[src/rtl/sap1_pkg.sv]
// sap1_pkg: shared opcodes, control-word bit indices and named control words.
package sap1_pkg;

    typedef enum logic [3:0] {
        OP_LDA = 4'b0000,
        OP_ADD = 4'b0001,
        OP_SUB = 4'b0010,
        OP_OUT = 4'b1110,
        OP_HLT = 4'b1111
    } opcode_t;

    localparam int CP   = 12;
    localparam int EP   = 11;
    localparam int LM_N = 10;
    localparam int CE_N = 9;
    localparam int LI_N = 8;
    localparam int EI_N = 7;
    localparam int LA_N = 6;
    localparam int EA   = 5;
    localparam int SU   = 4;
    localparam int EU   = 3;
    localparam int LB_N = 2;
    localparam int LO_N = 1;

    localparam logic [6:1] T1_ONEHOT = 6'b000001;

    localparam logic [12:1] CW_IDLE   = 12'h3E3;
    localparam logic [12:1] CW_T1     = 12'h5E3;
    localparam logic [12:1] CW_T2     = 12'hBE3;
    localparam logic [12:1] CW_T3     = 12'h263;
    localparam logic [12:1] CW_LDA_T4 = 12'h1A3;
    localparam logic [12:1] CW_LDA_T5 = 12'h2C3;
    localparam logic [12:1] CW_ADD_T4 = 12'h1A3;
    localparam logic [12:1] CW_ADD_T5 = 12'h2E1;
    localparam logic [12:1] CW_ADD_T6 = 12'h3C7;
    localparam logic [12:1] CW_SUB_T4 = 12'h1AB;
    localparam logic [12:1] CW_SUB_T5 = 12'h2E9;
    localparam logic [12:1] CW_SUB_T6 = 12'h3CF;
    localparam logic [12:1] CW_OUT_T4 = 12'h3F2;

    // Number of active bus drivers in a control word (CE_bar and Ei_bar drive when low).
    function automatic logic [2:0] f_bus_drivers(input logic [12:1] cw);
        return 3'(cw[EP]) + 3'(~cw[CE_N]) + 3'(~cw[EI_N]) + 3'(cw[EA]) + 3'(cw[EU]);
    endfunction

endpackage

[src/rtl/sap1_ring_counter.sv]
// sap1_ring_counter: 6-bit one-hot T-state ring with freeze and synchronous reset to T1.
module sap1_ring_counter
    import sap1_pkg::*;
(
    input  logic       i_clk,
    input  logic       i_clr_bar,
    input  logic       i_freeze,
    output logic [6:1] o_t
);

    logic [6:1] r_t;

    always_ff @(posedge i_clk) begin
        if (!i_clr_bar)
            r_t <= T1_ONEHOT;
        else if (!i_freeze)
            r_t <= {r_t[5:1], r_t[6]};
    end

    assign o_t = r_t;

endmodule

[src/rtl/sap1_controller.sv]
// sap1_controller: SAP-1 control sequencer; combinational control word from T-state and opcode.
// Optional bus-contention checker enabled by defining SAP1_BUS_CHECK_EN.
module sap1_controller
    import sap1_pkg::*;
#(
    parameter bit HALT_ON_UNDEF = 1'b1
) (
    input  logic        CLK,
    input  logic        CLR_bar,
    input  logic [4:1]  OPCODE,
    output logic [6:1]  T,
    output logic [12:1] CON,
    output logic        HALTED,
    output logic        BUS_ERR
);

    logic        r_halted;
    logic        w_is_def;
    logic        w_halt_op;
    logic        w_freeze;
    logic [12:1] w_con;

    assign w_is_def  = OPCODE inside {OP_LDA, OP_ADD, OP_SUB, OP_OUT, OP_HLT};
    assign w_halt_op = (OPCODE == OP_HLT) || (!w_is_def && HALT_ON_UNDEF);
    // Freezing on the HLT edge itself keeps T parked at T4 alongside HALTED.
    assign w_freeze  = r_halted || (T[4] && w_halt_op);

    sap1_ring_counter u_ring (
        .i_clk     (CLK),
        .i_clr_bar (CLR_bar),
        .i_freeze  (w_freeze),
        .o_t       (T)
    );

    always_ff @(posedge CLK) begin
        if (!CLR_bar)
            r_halted <= 1'b0;
        else if (T[4] && w_halt_op)
            r_halted <= 1'b1;
    end

    always_comb begin
        w_con = CW_IDLE;
        if (!r_halted) begin
            if (T[1])
                w_con = CW_T1;
            else if (T[2])
                w_con = CW_T2;
            else if (T[3])
                w_con = CW_T3;
            else begin
                case (OPCODE)
                    OP_LDA:  w_con = T[4] ? CW_LDA_T4 : T[5] ? CW_LDA_T5 : CW_IDLE;
                    OP_ADD:  w_con = T[4] ? CW_ADD_T4 : T[5] ? CW_ADD_T5 : T[6] ? CW_ADD_T6 : CW_IDLE;
                    OP_SUB:  w_con = T[4] ? CW_SUB_T4 : T[5] ? CW_SUB_T5 : T[6] ? CW_SUB_T6 : CW_IDLE;
                    OP_OUT:  w_con = T[4] ? CW_OUT_T4 : CW_IDLE;
                    default: w_con = CW_IDLE;
                endcase
            end
        end
    end

    assign CON    = w_con;
    assign HALTED = r_halted;

`ifdef SAP1_BUS_CHECK_EN
    logic r_bus_err;

    always_ff @(posedge CLK) begin
        if (!CLR_bar)
            r_bus_err <= 1'b0;
        else if (f_bus_drivers(w_con) > 3'd1)
            r_bus_err <= 1'b1;
    end

    assign BUS_ERR = r_bus_err;
`else
    assign BUS_ERR = 1'b0;
`endif

endmodule

[config.mk]
export PLATFORM = ihp-sg13g2
export DESIGN_NAME = sap1_controller
export DESIGN_NICKNAME = d
export VERILOG_FILES = /design/src/rtl/sap1_pkg.sv /design/src/rtl/sap1_ring_counter.sv /design/src/rtl/sap1_controller.sv
export SDC_FILE = /design/constraint.sdc
export NUM_CORES = 1
export LEC_CHECK = 0
export ABC_AREA = 1
export BUFFER_PORTS_ARGS = -buffer_cell sg13g2_buf_2
export CORE_AREA = 20 20 83 86
export DETAILED_ROUTE_END_ITERATION = 12
export DIE_AREA = 0 0 103 106
export HOLD_SLACK_MARGIN = 0.15
export SLEW_MARGIN = 20
export SYNTH_ARGS = -nofsm -noshare
export SYNTH_HDL_FRONTEND = slang
export SYNTH_SLANG_ARGS = --single-unit
[constraint.sdc]
create_clock -name CLK -period 0.8 [get_ports CLK]
set_input_delay 0.04 -clock CLK [delete_from_list [all_inputs] [get_ports CLK]]
set_output_delay 0.04 -clock CLK [all_outputs]
set_load 0.1 [all_outputs]
==> metrics.csv, run 1 <==
stage,metric,value,unit
status,status,"complete, but fails checks",
status,failing checks,negative setup slack,
die,IO Pins,26,
setup_path,Worst R2R Start,u_ring.o_t[4]$_SDFFE_PN0N_,
worst_hold_path,Hold Crit Endpoint,u_ring.o_t[6]$_SDFFE_PN0N_,
sta,Max-Slew Margin vs Limit,91.4,%
setup_path,Worst Path Buf+Inv,4,
yosys,"count leader, synth",inv_1,
cells_and_area,"Core Util, Final",52.8,%
sta,pins over their fanout limit,0,
sta,fmax,955,MHz
drt,detailed-router iteration count before antenna repair,4,
cells_and_area,nets@finish,154,
clock_network,cts bufs inserted,3,
sta,worst setup margin,-0.247,ns
yosys,Yosys top cell area share,35.9,%
yosys,Synth top cells by count,"inv_1, nand2_1, nand3_1, o21ai_1, dfrbpq_1",
sta,min Tclk post-route,1.05,ns
grt,first-pass GRT wire length,4400,um
drt,antenna-violating nets left,0,
drt,final WL,2890,um
clock_network,CTS Buffer Depth,2,
setup_path,crit end category,primary output,
setup_path,crit start category,flip-flop,
yosys,complex-gate fraction of the synthesized area,10.4,%
yosys,post-synthesis sequential area ratio,35.9,%
grt,vias in the first global route,690,
yosys,Yosys Warn Count,1,
die,die area,0.0109,mm^2
clock_network,Clock Latency Late Sink,0.15,ns
yosys,predominant post-synthesis flop cell,dfrbpq_1,
sta,Post-Route Skew,0.00139,ns
drt,DR vias,730,
grt,largest net degree at the start of global routing,9,
cells_and_area,antenna diode count,0,
die,Vert. Die Dim,106,um
die,row cnt,16,
sta,count of final hold-check violations,0,
setup_path,worst path arrival time,1.01,ns
setup_path,Slowest cell on crit path,dfrbpq_2,
drt,Residual DRC,0,
yosys,post-synthesis xor/xnor area fraction,0,%
placed_design,dpl hpwl,2320,um
die,Core ar.,0.00377,mm^2
setup_path,WS Path Type,reg -> out,
sta,Tcrit/Tclk final,131,%
yosys,Simple-Gate Fraction of Synth Area,39.1,%
clock_network,CTS H-tree depth,1,
power_and_ir_drop,power per cell area,1370,mW/mm^2
die,Die Width,103,um
drt,Vias/cell,4.97,
power_and_ir_drop,Max IR drop VDD,12.9,mV
worst_hold_path,WHS Path Cells,3,
clock_network,clock sink count,7,
die,# Taps,0,
setup_path,R2R setup slack,-0.05,ns
yosys,Syn Std Cell Area,956,um^2
setup_path,CP top delay family,simple AND/OR/NAND/NOR gates,
yosys,Syn Inst Count,83,
placed_design,I/O Buffers,24,
drt,initial DRC count,55,
grt,total global-route track usage,3.75,%
yosys,Netlist cell types,20,
worst_hold_path,Hold Crit Class,reg -> reg,
yosys,ranking of synthesized cells by area,"dfrbpq_1, nand2_1, nand3_1",
sta,setup repair after global routing missed its margin,true,
clock_network,Clock transition at path regs,0.04,ns
power_and_ir_drop,Leak,132,nW
drt,Routed WL per cell,19.6,um
yosys,mux cell area share after synthesis,0,%
clock_network,CTS tree,built,
setup_path,reg-to-reg endpoint,u_ring.o_t[6]$_SDFFE_PN0N_,
setup_path,critical path required time,0.76,ns
setup_path,"Max FO, Critical Path",4,
sta,Final Slew Violations,0,
setup_path,worst stage delay on the critical path,0.19,ns
clock_network,root buf cell,buf_2,
yosys,synthesized area per cell,11.5,um^2
worst_hold_path,HP Start,u_ring.o_t[6]$_SDFFE_PN0N_,
placed_design,GP Congestion,0.511,
grt,GR Overflow Total,0,
cells_and_area,design area,0.00199,mm^2
setup_path,crit-path cells,inv_2 > nand3_1 > nor2_2 > nand2_1 > inv_1 > nand4_1 > buf_4 > buf_16,
cells_and_area,Area growth syn-to-layout,108,%
job,Max Cap Violations,0,
sta,Final setup viols,12,
cells_and_area,share of cells above drive strength 1,43.5,%
yosys,largest family of logic cells by synthesized area,simple AND/OR/NAND/NOR gates,
setup_path,R2R depth,6,
yosys,Seq cells post-synth,7,
yosys,"area leader, netlist",dfrbpq_1,
grt,initial antenna violation count,0,
sta,Slew @ Worst Pin,0.217,ns
die,Starting Density,25.3,%
placed_design,dpl cell area,0.00179,mm^2
==> metal layers <==
layer	up-vias	part of all wire, %	wire [um]	track usage, %
Metal3	27	39	1110	4.94
Metal2	313	57	1650	11.0
Metal1	390	-	-	-
Metal5	-	0	0	0
Metal4	0	4.3	125	0
==> registers in the layout (all words and copies together) (netlist names) <==
register,count
u_ring.o_t,6
HALTED,1
==> cell usage in the layout, fill, tap and decap left out, drive strengths merged <==
master / n
buf: 57
inv: 20
nand2: 15
nand3: 10
o21ai: 8
dfrbpq: 7
tiehi: 7
nor2: 5
nor3: 5
nor2b: 3
a21oi: 3
nand4: 2
nor4: 1
nand2b: 1
nand3b: 1
tielo: 1
dlygate4sd3: 1
==> power breakdown <==
part	total, mW	internal (mW)	switching, mW
registers	0.731	0.656	0.0749
logic	1.86	0.644	1.21
clock network	0.150	0.0775	0.0728
total	2.74	1.38	1.36
==> per-stage QoR <==
step,setup slack [ns],setup TNS [ns],power (mW),hold WS [ns],std cells
floorplan,-0.760,-5.51,1.83,0.126,89
global placement,-0.0578,-0.256,2.37,0.240,135
detailed placement,-0.0699,-0.446,2.40,0.247,135
CTS,-0.231,-1.72,2.65,0.329,143
global route,-0.319,-2.94,2.87,0.420,147
finish,-0.247,-1.79,2.74,0.388,147
==> logic make-up after synthesis <==
family	count (synthesis)
flops	7
other cells	2
compound gates	11
buf+inv	20
simple gates	43
==> worst max-delay path by stage <==
stage / end / cells past startpoint / slack, ns / start
after CTS: CON[6] / 8 / -0.23 / u_ring.o_t[2]$_SDFFE_PN0N_
after global placement: CON[5] / 7 / -0.06 / u_ring.o_t[2]$_SDFFE_PN0N_
after global routing: CON[6] / 8 / -0.32 / u_ring.o_t[2]$_SDFFE_PN0N_
after detailed placement: CON[5] / 7 / -0.07 / u_ring.o_t[2]$_SDFFE_PN0N_
final: CON[6] / 8 / -0.25 / u_ring.o_t[2]$_SDFFE_PN0N_
after floorplan: CON[6] / 6 / -0.76 / HALTED$_SDFFE_PN0P_
==> worst reg2reg max path: stages, from the launching register on <==
cell	delay (ns)
dfrbpq_2	0.23
buf_1	0.08
nand3_1	0.13
buf_2	0.13
nand3_1	0.05
nand2_1	0.07
nor2b_1	0.06
==> layout make-up <==
class | count | area, um^2
multi-input combinational | 54 | 532
tie | 8 | 58.1
inverter | 19 | 143
clock buffer | 3 | 27.2
sequential | 7 | 356
timing repair buffer | 55 | 871
fill | 217 | 1780
clock inverter | 1 | 5.44
==> repair_timing <==
item                                   CTS  global route
resized for setup                        9             7
setup endpoints to repair               12            18
pin swaps                                2            10
setup buffers                            3             7
endpoints found under the hold margin    7             0
hold buffers                             1             0
Power figures use the tool's default switching activity.
==> run 2: changes to the inputs <==
- CAP_MARGIN: unset -> 10
- clock period: 0.8 -> 1.08 ns (I/O delays scaled with it)
==> run 2 against run 1 <==
  * The flow now finishes without violations
  * Sequential cell count is the same
  * Clock-buffer cell count is the same
  * Global-route usage shrank 0.44 points
  * Critical path type unchanged
  * Critical endpoint is now CON[1]
  * Largest power group unchanged
==> metrics.csv, run 2 (synthesis results as in run 1) <==
stage,metric,value,unit,change
cells_and_area,Layout fillers,254,,was 217
die,Die Width,103,um,unchanged
die,Starting Density,25.3,%,unchanged
sta,Max-Slew Margin vs Limit,91.3,%,was 91.4%
grt,first-pass GRT wire length,3850,um,was 4400 um
grt,initial antenna violation count,0,,unchanged
drt,Vias/cell,4.97,,about the same
drt,Residual DRC,0,,unchanged
clock_network,CTS H-tree depth,1,,unchanged
power_and_ir_drop,total power,1.75,mW,was 2.74 mW
placed_design,dpl hpwl,2140,um,was 2320 um
setup_path,R2R setup slack,0.27,ns,was -0.05 ns
grt,GR Overflow Total,0,,unchanged
cells_and_area,most frequent cells in the layout,"buf_2, inv_1, nand2_1",,"was buf_1, buf_2, nand2_1"
power_and_ir_drop,Max IR drop VDD,8.66,mV,was 12.9 mV
drt,antenna-violating nets left,0,,unchanged
cells_and_area,FF/Latch Area,354,um^2,was 356 um^2
setup_path,crit start category,flip-flop,,unchanged
status,status,finished clean,,"was complete, but fails checks"
worst_hold_path,Hold Crit Class,reg -> reg,,unchanged
drt,initial DRC count,44,,was 55
clock_network,cts bufs inserted,3,,unchanged
job,Max Cap Violations,0,,unchanged
drt,routed wl Metal4,103,um,was 125 um
setup_path,crit end category,primary output,,unchanged
setup_path,reg-to-reg endpoint,u_ring.o_t[2]$_SDFFE_PN0N_,,was u_ring.o_t[6]$_SDFFE_PN0N_
grt,largest net degree at the start of global routing,9,,unchanged
die,row cnt,16,,unchanged
sta,Post-Route Skew,0.00650,ns,was 0.00139 ns
grt,total global-route track usage,3.30,%,was 3.75%
placed_design,I/O Buffers,24,,unchanged
cells_and_area,"most common cell after layout, fill and taps aside",buf_2,,was buf_1
drt,final WL,2580,um,was 2890 um
cells_and_area,design area,0.00150,mm^2,was 0.00199 mm^2
die,die area,0.0109,mm^2,unchanged
drt,detailed-router iteration count before antenna repair,4,,unchanged
die,Core ar.,0.00377,mm^2,unchanged
sta,count of final hold-check violations,0,,unchanged
sta,setup repair after global routing missed its margin,true,,unchanged
setup_path,worst path arrival time,1.02,ns,was 1.01 ns
grt,vias in the first global route,643,,was 690
setup_path,Worst R2R Start,u_ring.o_t[4]$_SDFFE_PN0N_,,unchanged
die,# Taps,0,,unchanged
setup_path,"Max FO, Critical Path",4,,unchanged
die,IO Pins,26,,unchanged
power_and_ir_drop,power per cell area,1170,mW/mm^2,was 1370 mW/mm^2
drt,Routed WL per cell,20.5,um,was 19.6 um
sta,Tcrit/Tclk final,99.1,%,
power_and_ir_drop,Leak,149,nW,was 132 nW
sta,worst setup margin,0.00963,ns,was -0.247 ns
sta,fmax,934,MHz,
setup_path,WS Path Type,reg -> out,,unchanged
clock_network,CTS Buffer Depth,2,,unchanged
cells_and_area,max reg flops,6,,unchanged
setup_path,critical path required time,1.03,ns,was 0.76 ns
cells_and_area,share of cells above drive strength 1,40.5,%,was 43.5%
setup_path,Critical path origin,u_ring.o_t[1]$_SDFFE_PN1N_,,was u_ring.o_t[2]$_SDFFE_PN0N_
placed_design,dpl cell area,0.00128,mm^2,was 0.00179 mm^2
sta,Final setup viols,0,,was 12
drt,DRT Metal2 WL,1480,um,was 1650 um
sta,min Tclk post-route,1.07,ns,
drt,DR vias,626,,was 730
setup_path,CP endpoint,CON[1],,was CON[6]
placed_design,GP Congestion,0.505,,was 0.511
cells_and_area,Area growth syn-to-layout,56.9,%,was 108%
clock_network,CTS tree,built,,unchanged
sta,pins over their fanout limit,0,,unchanged
placed_design,Placement Setup Slack,0.0670,ns,was -0.0699 ns
cells_and_area,footprint of the multi-input gates,508,um^2,was 532 um^2
die,Vert. Die Dim,106,um,unchanged
cells_and_area,antenna diode count,0,,unchanged
clock_network,Clock Latency Late Sink,0.15,ns,about the same
setup_path,R2R depth,4,,was 6
clock_network,root buf cell,buf_2,,unchanged
sta,Final Slew Violations,0,,unchanged
clock_network,clock sink count,7,,unchanged
clock_network,Clock transition at path regs,0.05,ns,was 0.04 ns
sta,Slew @ Worst Pin,0.219,ns,was 0.217 ns
cells_and_area,nets@finish,133,,was 154
drt,Metal3 Wirelength,991,um,was 1110 um
[run 2: cell types whose count changed in the layout (fill, tap and decap cells not counted), sizes merged]
cell	before	now
buf	57	36
[run 2: report_power, final]
| group | switching (mW) | internal, mW |
|---|---|---|
| combinational | 0.820 | 0.263 |
| sequential | 0.0648 | 0.483 |
| clock | 0.0600 | 0.0576 |
[run 2: repair_timing]
| item | 4_1_cts | 5_1_grt |
|---|---|---|
| pin swaps | 3 | 3 |
| endpoints found under the setup margin | 6 | 9 |
| hold endpoints to repair | 6 | 0 |
| hold buffers | 1 | 0 |
| setup buffers | 4 | 3 |
| resized for setup | 9 | 9 |
[run 2: area by class of cell]
class	count	share of cell area (%)
inverter	19	8.83
clock buffer	3	1.81
sequential	7	23.6
multi-input combinational	54	33.9
clock inverter	1	0.363
tie	8	3.87
timing repair buffer	34	27.7
[run 2: worst min path at each step]
| stage | slack, ns | start | end | cells past startpoint |
|---|---|---|---|---|
| CTS | 0.35 | u_ring.o_t[2]$_SDFFE_PN0N_ | u_ring.o_t[2]$_SDFFE_PN0N_ | 2 |
| global placement | 0.27 | CLR_bar | u_ring.o_t[6]$_SDFFE_PN0N_ | 3 |
| global route | 0.38 | u_ring.o_t[2]$_SDFFE_PN0N_ | u_ring.o_t[2]$_SDFFE_PN0N_ | 2 |
| floorplan | 0.14 | CLR_bar | u_ring.o_t[6]$_SDFFE_PN0N_ | 2 |
| finish | 0.34 | u_ring.o_t[2]$_SDFFE_PN0N_ | u_ring.o_t[2]$_SDFFE_PN0N_ | 2 |
| detailed placement | 0.27 | CLR_bar | u_ring.o_t[6]$_SDFFE_PN0N_ | 3 |
[run 2: stage by stage]
stage               utilization [%]  hold WS [ns]  cells  TNS, ns
global placement               33.8         0.265    114        0
detailed placement             33.8         0.271    114        0
CTS                            37.3         0.352    123        0
finish                         39.8         0.344    126        0
global route                   39.8         0.383    126   -0.229
floorplan                         -         0.140     89    -2.32
[run 2: per-layer routing]
layer	part of all wire [%]	vias to the layer above	global-route usage (%)
Metal1	-	344	-
Metal2	58	264	9.06
Metal3	38	18	4.71
Metal4	4.0	0	0.138
Metal5	0	-	0
[run 2: critical path, cell delays in order (launching register included)]
cell and delay [ns]:
dfrbpq_2 0.20, inv_2 0.04, nand3_1 0.12, nor2_2 0.12
inv_2 0.06, nor3_2 0.17, inv_4 0.07, buf_16 0.09
==> run 3: changes to the inputs <==
- MAX_ROUTING_LAYER: unset -> Metal4
==> run 3 against run 2 <==
  * Total power is essentially flat
  * First-iteration DRC count down 11%
  * Register-to-register slack about the same
  * Via count increased by 2.6%
  * Hold slack better by 0.0023 ns
  * Clock-buffer cell count unchanged
==> metrics.csv, run 3 (synthesis results as in run 1) <==
stage,metric,value,unit,change
drt,initial DRC count,39,,was 44
setup_path,Worst R2R Start,u_ring.o_t[4]$_SDFFE_PN0N_,,unchanged
status,status,finished clean,,unchanged
die,Vert. Die Dim,106,um,unchanged
die,IO Pins,26,,unchanged
placed_design,GP Congestion,0.629,,was 0.505
setup_path,instance count on the critical path,7,,unchanged
sta,Max-Slew Margin vs Limit,91.3,%,about the same
cells_and_area,nets@finish,133,,unchanged
sta,Final setup viols,0,,unchanged
power_and_ir_drop,Max IR drop VDD,8.69,mV,was 8.66 mV
clock_network,CTS H-tree depth,1,,unchanged
setup_path,worst path arrival time,1.02,ns,about the same
cells_and_area,Layout fillers,254,,unchanged
drt,DRT Metal2 WL,1450,um,was 1480 um
clock_network,CTS tree,built,,unchanged
die,# Taps,0,,unchanged
worst_hold_path,Hold Crit Class,reg -> reg,,unchanged
grt,initial antenna violation count,0,,unchanged
drt,Metal3 Wirelength,1000,um,was 991 um
cells_and_area,"most common cell after layout, fill and taps aside",buf_2,,unchanged
drt,Routed WL per cell,20.5,um,about the same
drt,Residual DRC,0,,unchanged
clock_network,Clock Latency Late Sink,0.15,ns,about the same
die,Die Width,103,um,unchanged
cells_and_area,max reg flops,6,,unchanged
sta,Final Slew Violations,0,,unchanged
sta,count of final hold-check violations,0,,unchanged
sta,Post-Route Skew,0.00652,ns,was 0.00650 ns
sta,Slew @ Worst Pin,0.219,ns,about the same
setup_path,R2R setup slack,0.26,ns,was 0.27 ns
grt,vias in the first global route,646,,was 643
setup_path,CP endpoint,CON[1],,unchanged
sta,setup repair after global routing missed its margin,true,,unchanged
drt,Vias/cell,5.10,,was 4.97
cells_and_area,most frequent cells in the layout,"buf_2, inv_1, nand2_1",,unchanged
cells_and_area,design area,0.00150,mm^2,unchanged
cells_and_area,"Core Util, Final",39.8,%,unchanged
placed_design,dpl cell area,0.00128,mm^2,unchanged
sta,min Tclk post-route,1.07,ns,about the same
cells_and_area,Area growth syn-to-layout,56.9,%,unchanged
setup_path,Slowest cell on crit path,dfrbpq_2,,unchanged
sta,fmax,933,MHz,was 934 MHz
setup_path,critical path required time,1.03,ns,about the same
sta,pins over their fanout limit,0,,unchanged
drt,routed wl Metal4,125,um,was 103 um
placed_design,I/O Buffers,24,,unchanged
setup_path,most frequent CP cell,inv_2,,unchanged
clock_network,clock sink count,7,,unchanged
drt,antenna-violating nets left,0,,unchanged
drt,final WL,2580,um,about the same
power_and_ir_drop,total power,1.75,mW,about the same
setup_path,R2R depth,4,,unchanged
grt,total global-route track usage,4.64,%,was 3.30%
drt,DR vias,642,,was 626
clock_network,root buf cell,buf_2,,unchanged
sta,Tcrit/Tclk final,99.3,%,was 99.1%
placed_design,Placement Setup Slack,0.0670,ns,unchanged
die,Starting Density,25.3,%,unchanged
sta,worst setup margin,0.00798,ns,was 0.00963 ns
grt,largest net degree at the start of global routing,9,,unchanged
cells_and_area,Final Non-Filler Cells,126,,unchanged
setup_path,CP top delay family,simple AND/OR/NAND/NOR gates,,unchanged
die,die area,0.0109,mm^2,unchanged
setup_path,worst stage delay on the critical path,0.20,ns,about the same
setup_path,WS Path Type,reg -> out,,unchanged
clock_network,Clock transition at path regs,0.05,ns,about the same
setup_path,crit-path cells,inv_2 > nand3_1 > nor2_2 > inv_2 > nor3_2 > inv_4 > buf_16,,unchanged
placed_design,dpl hpwl,2140,um,unchanged
setup_path,"Max FO, Critical Path",4,,unchanged
die,row cnt,16,,unchanged
setup_path,Critical path origin,u_ring.o_t[1]$_SDFFE_PN1N_,,unchanged
clock_network,CTS Buffer Depth,2,,unchanged
die,Core ar.,0.00377,mm^2,unchanged
grt,first-pass GRT wire length,3860,um,was 3850 um
power_and_ir_drop,power per cell area,1160,mW/mm^2,was 1170 mW/mm^2
setup_path,reg-to-reg endpoint,u_ring.o_t[2]$_SDFFE_PN0N_,,unchanged
grt,GR Overflow Total,0,,unchanged
power_and_ir_drop,Leak,149,nW,unchanged
job,Max Cap Violations,0,,unchanged
clock_network,cts bufs inserted,3,,unchanged
cells_and_area,share of cells above drive strength 1,40.5,%,unchanged
setup_path,Worst Path Buf+Inv,4,,unchanged
setup_path,crit start category,flip-flop,,unchanged
placed_design,placed cells,114,,unchanged
cells_and_area,antenna diode count,0,,unchanged
setup_path,crit end category,primary output,,unchanged
drt,detailed-router iteration count before antenna repair,4,,unchanged
-- run 3: repair_timing --
action	4_1_cts	5_1_grt
endpoints found under the hold margin	6	0
setup buffers	4	3
setup endpoints to repair	6	9
pin swaps	3	3
resized for setup	9	9
hold buffers	1	0
-- run 3: area by class of cell --
type,count,area (um^2),area share [%]
clock buffers,3,27.2,1.81
clock inverters,1,5.44,0.363
inverters,19,132,8.83
multi-input cells,54,508,33.9
flip-flops and latches,7,354,23.6
tie cells,8,58.1,3.87
repair buffers,34,415,27.7
-- run 3: power breakdown --
part | switching [mW] | internal, mW
clock | 0.0605 | 0.0576
sequential | 0.0653 | 0.483
combinational | 0.818 | 0.263
total | 0.944 | 0.804
-- run 3: how the worst min path moves through the flow --
stage | from | endpoint | slack [ns] | depth (start not counted)
finish | u_ring.o_t[2]$_SDFFE_PN0N_ | u_ring.o_t[2]$_SDFFE_PN0N_ | 0.35 | 2
global route | u_ring.o_t[2]$_SDFFE_PN0N_ | u_ring.o_t[2]$_SDFFE_PN0N_ | 0.38 | 2
CTS | u_ring.o_t[2]$_SDFFE_PN0N_ | u_ring.o_t[2]$_SDFFE_PN0N_ | 0.35 | 2
detailed placement | CLR_bar | u_ring.o_t[6]$_SDFFE_PN0N_ | 0.27 | 3
global placement | CLR_bar | u_ring.o_t[6]$_SDFFE_PN0N_ | 0.27 | 3
floorplan | CLR_bar | u_ring.o_t[6]$_SDFFE_PN0N_ | 0.14 | 2
-- run 3: worst min-delay path: stages (launching register included) --
cell and delay (ns):
dfrbpq_2 0.21, nand3_1 0.05, nand2_1 0.06
-- run 3: layer usage --
metal / GRT usage, % / part of all wire (%) / up-vias
Metal5: - / 0 / -
Metal3: 4.71 / 39 / 20
Metal2: 9.06 / 56 / 278
Metal1: - / - / 344
Metal4: 0.138 / 4.8 / 0
-- run 3: per-stage QoR --
| stage | hold WS, ns | TNS, ns |
|---|---|---|
| 6_report | 0.346 | 0 |
| 5_1_grt | 0.383 | -0.229 |
| 4_1_cts | 0.352 | 0 |
| 3_3_place_gp | 0.265 | 0 |
| 2_1_floorplan | 0.140 | -2.32 |
| 3_5_place_dp | 0.271 | 0 |
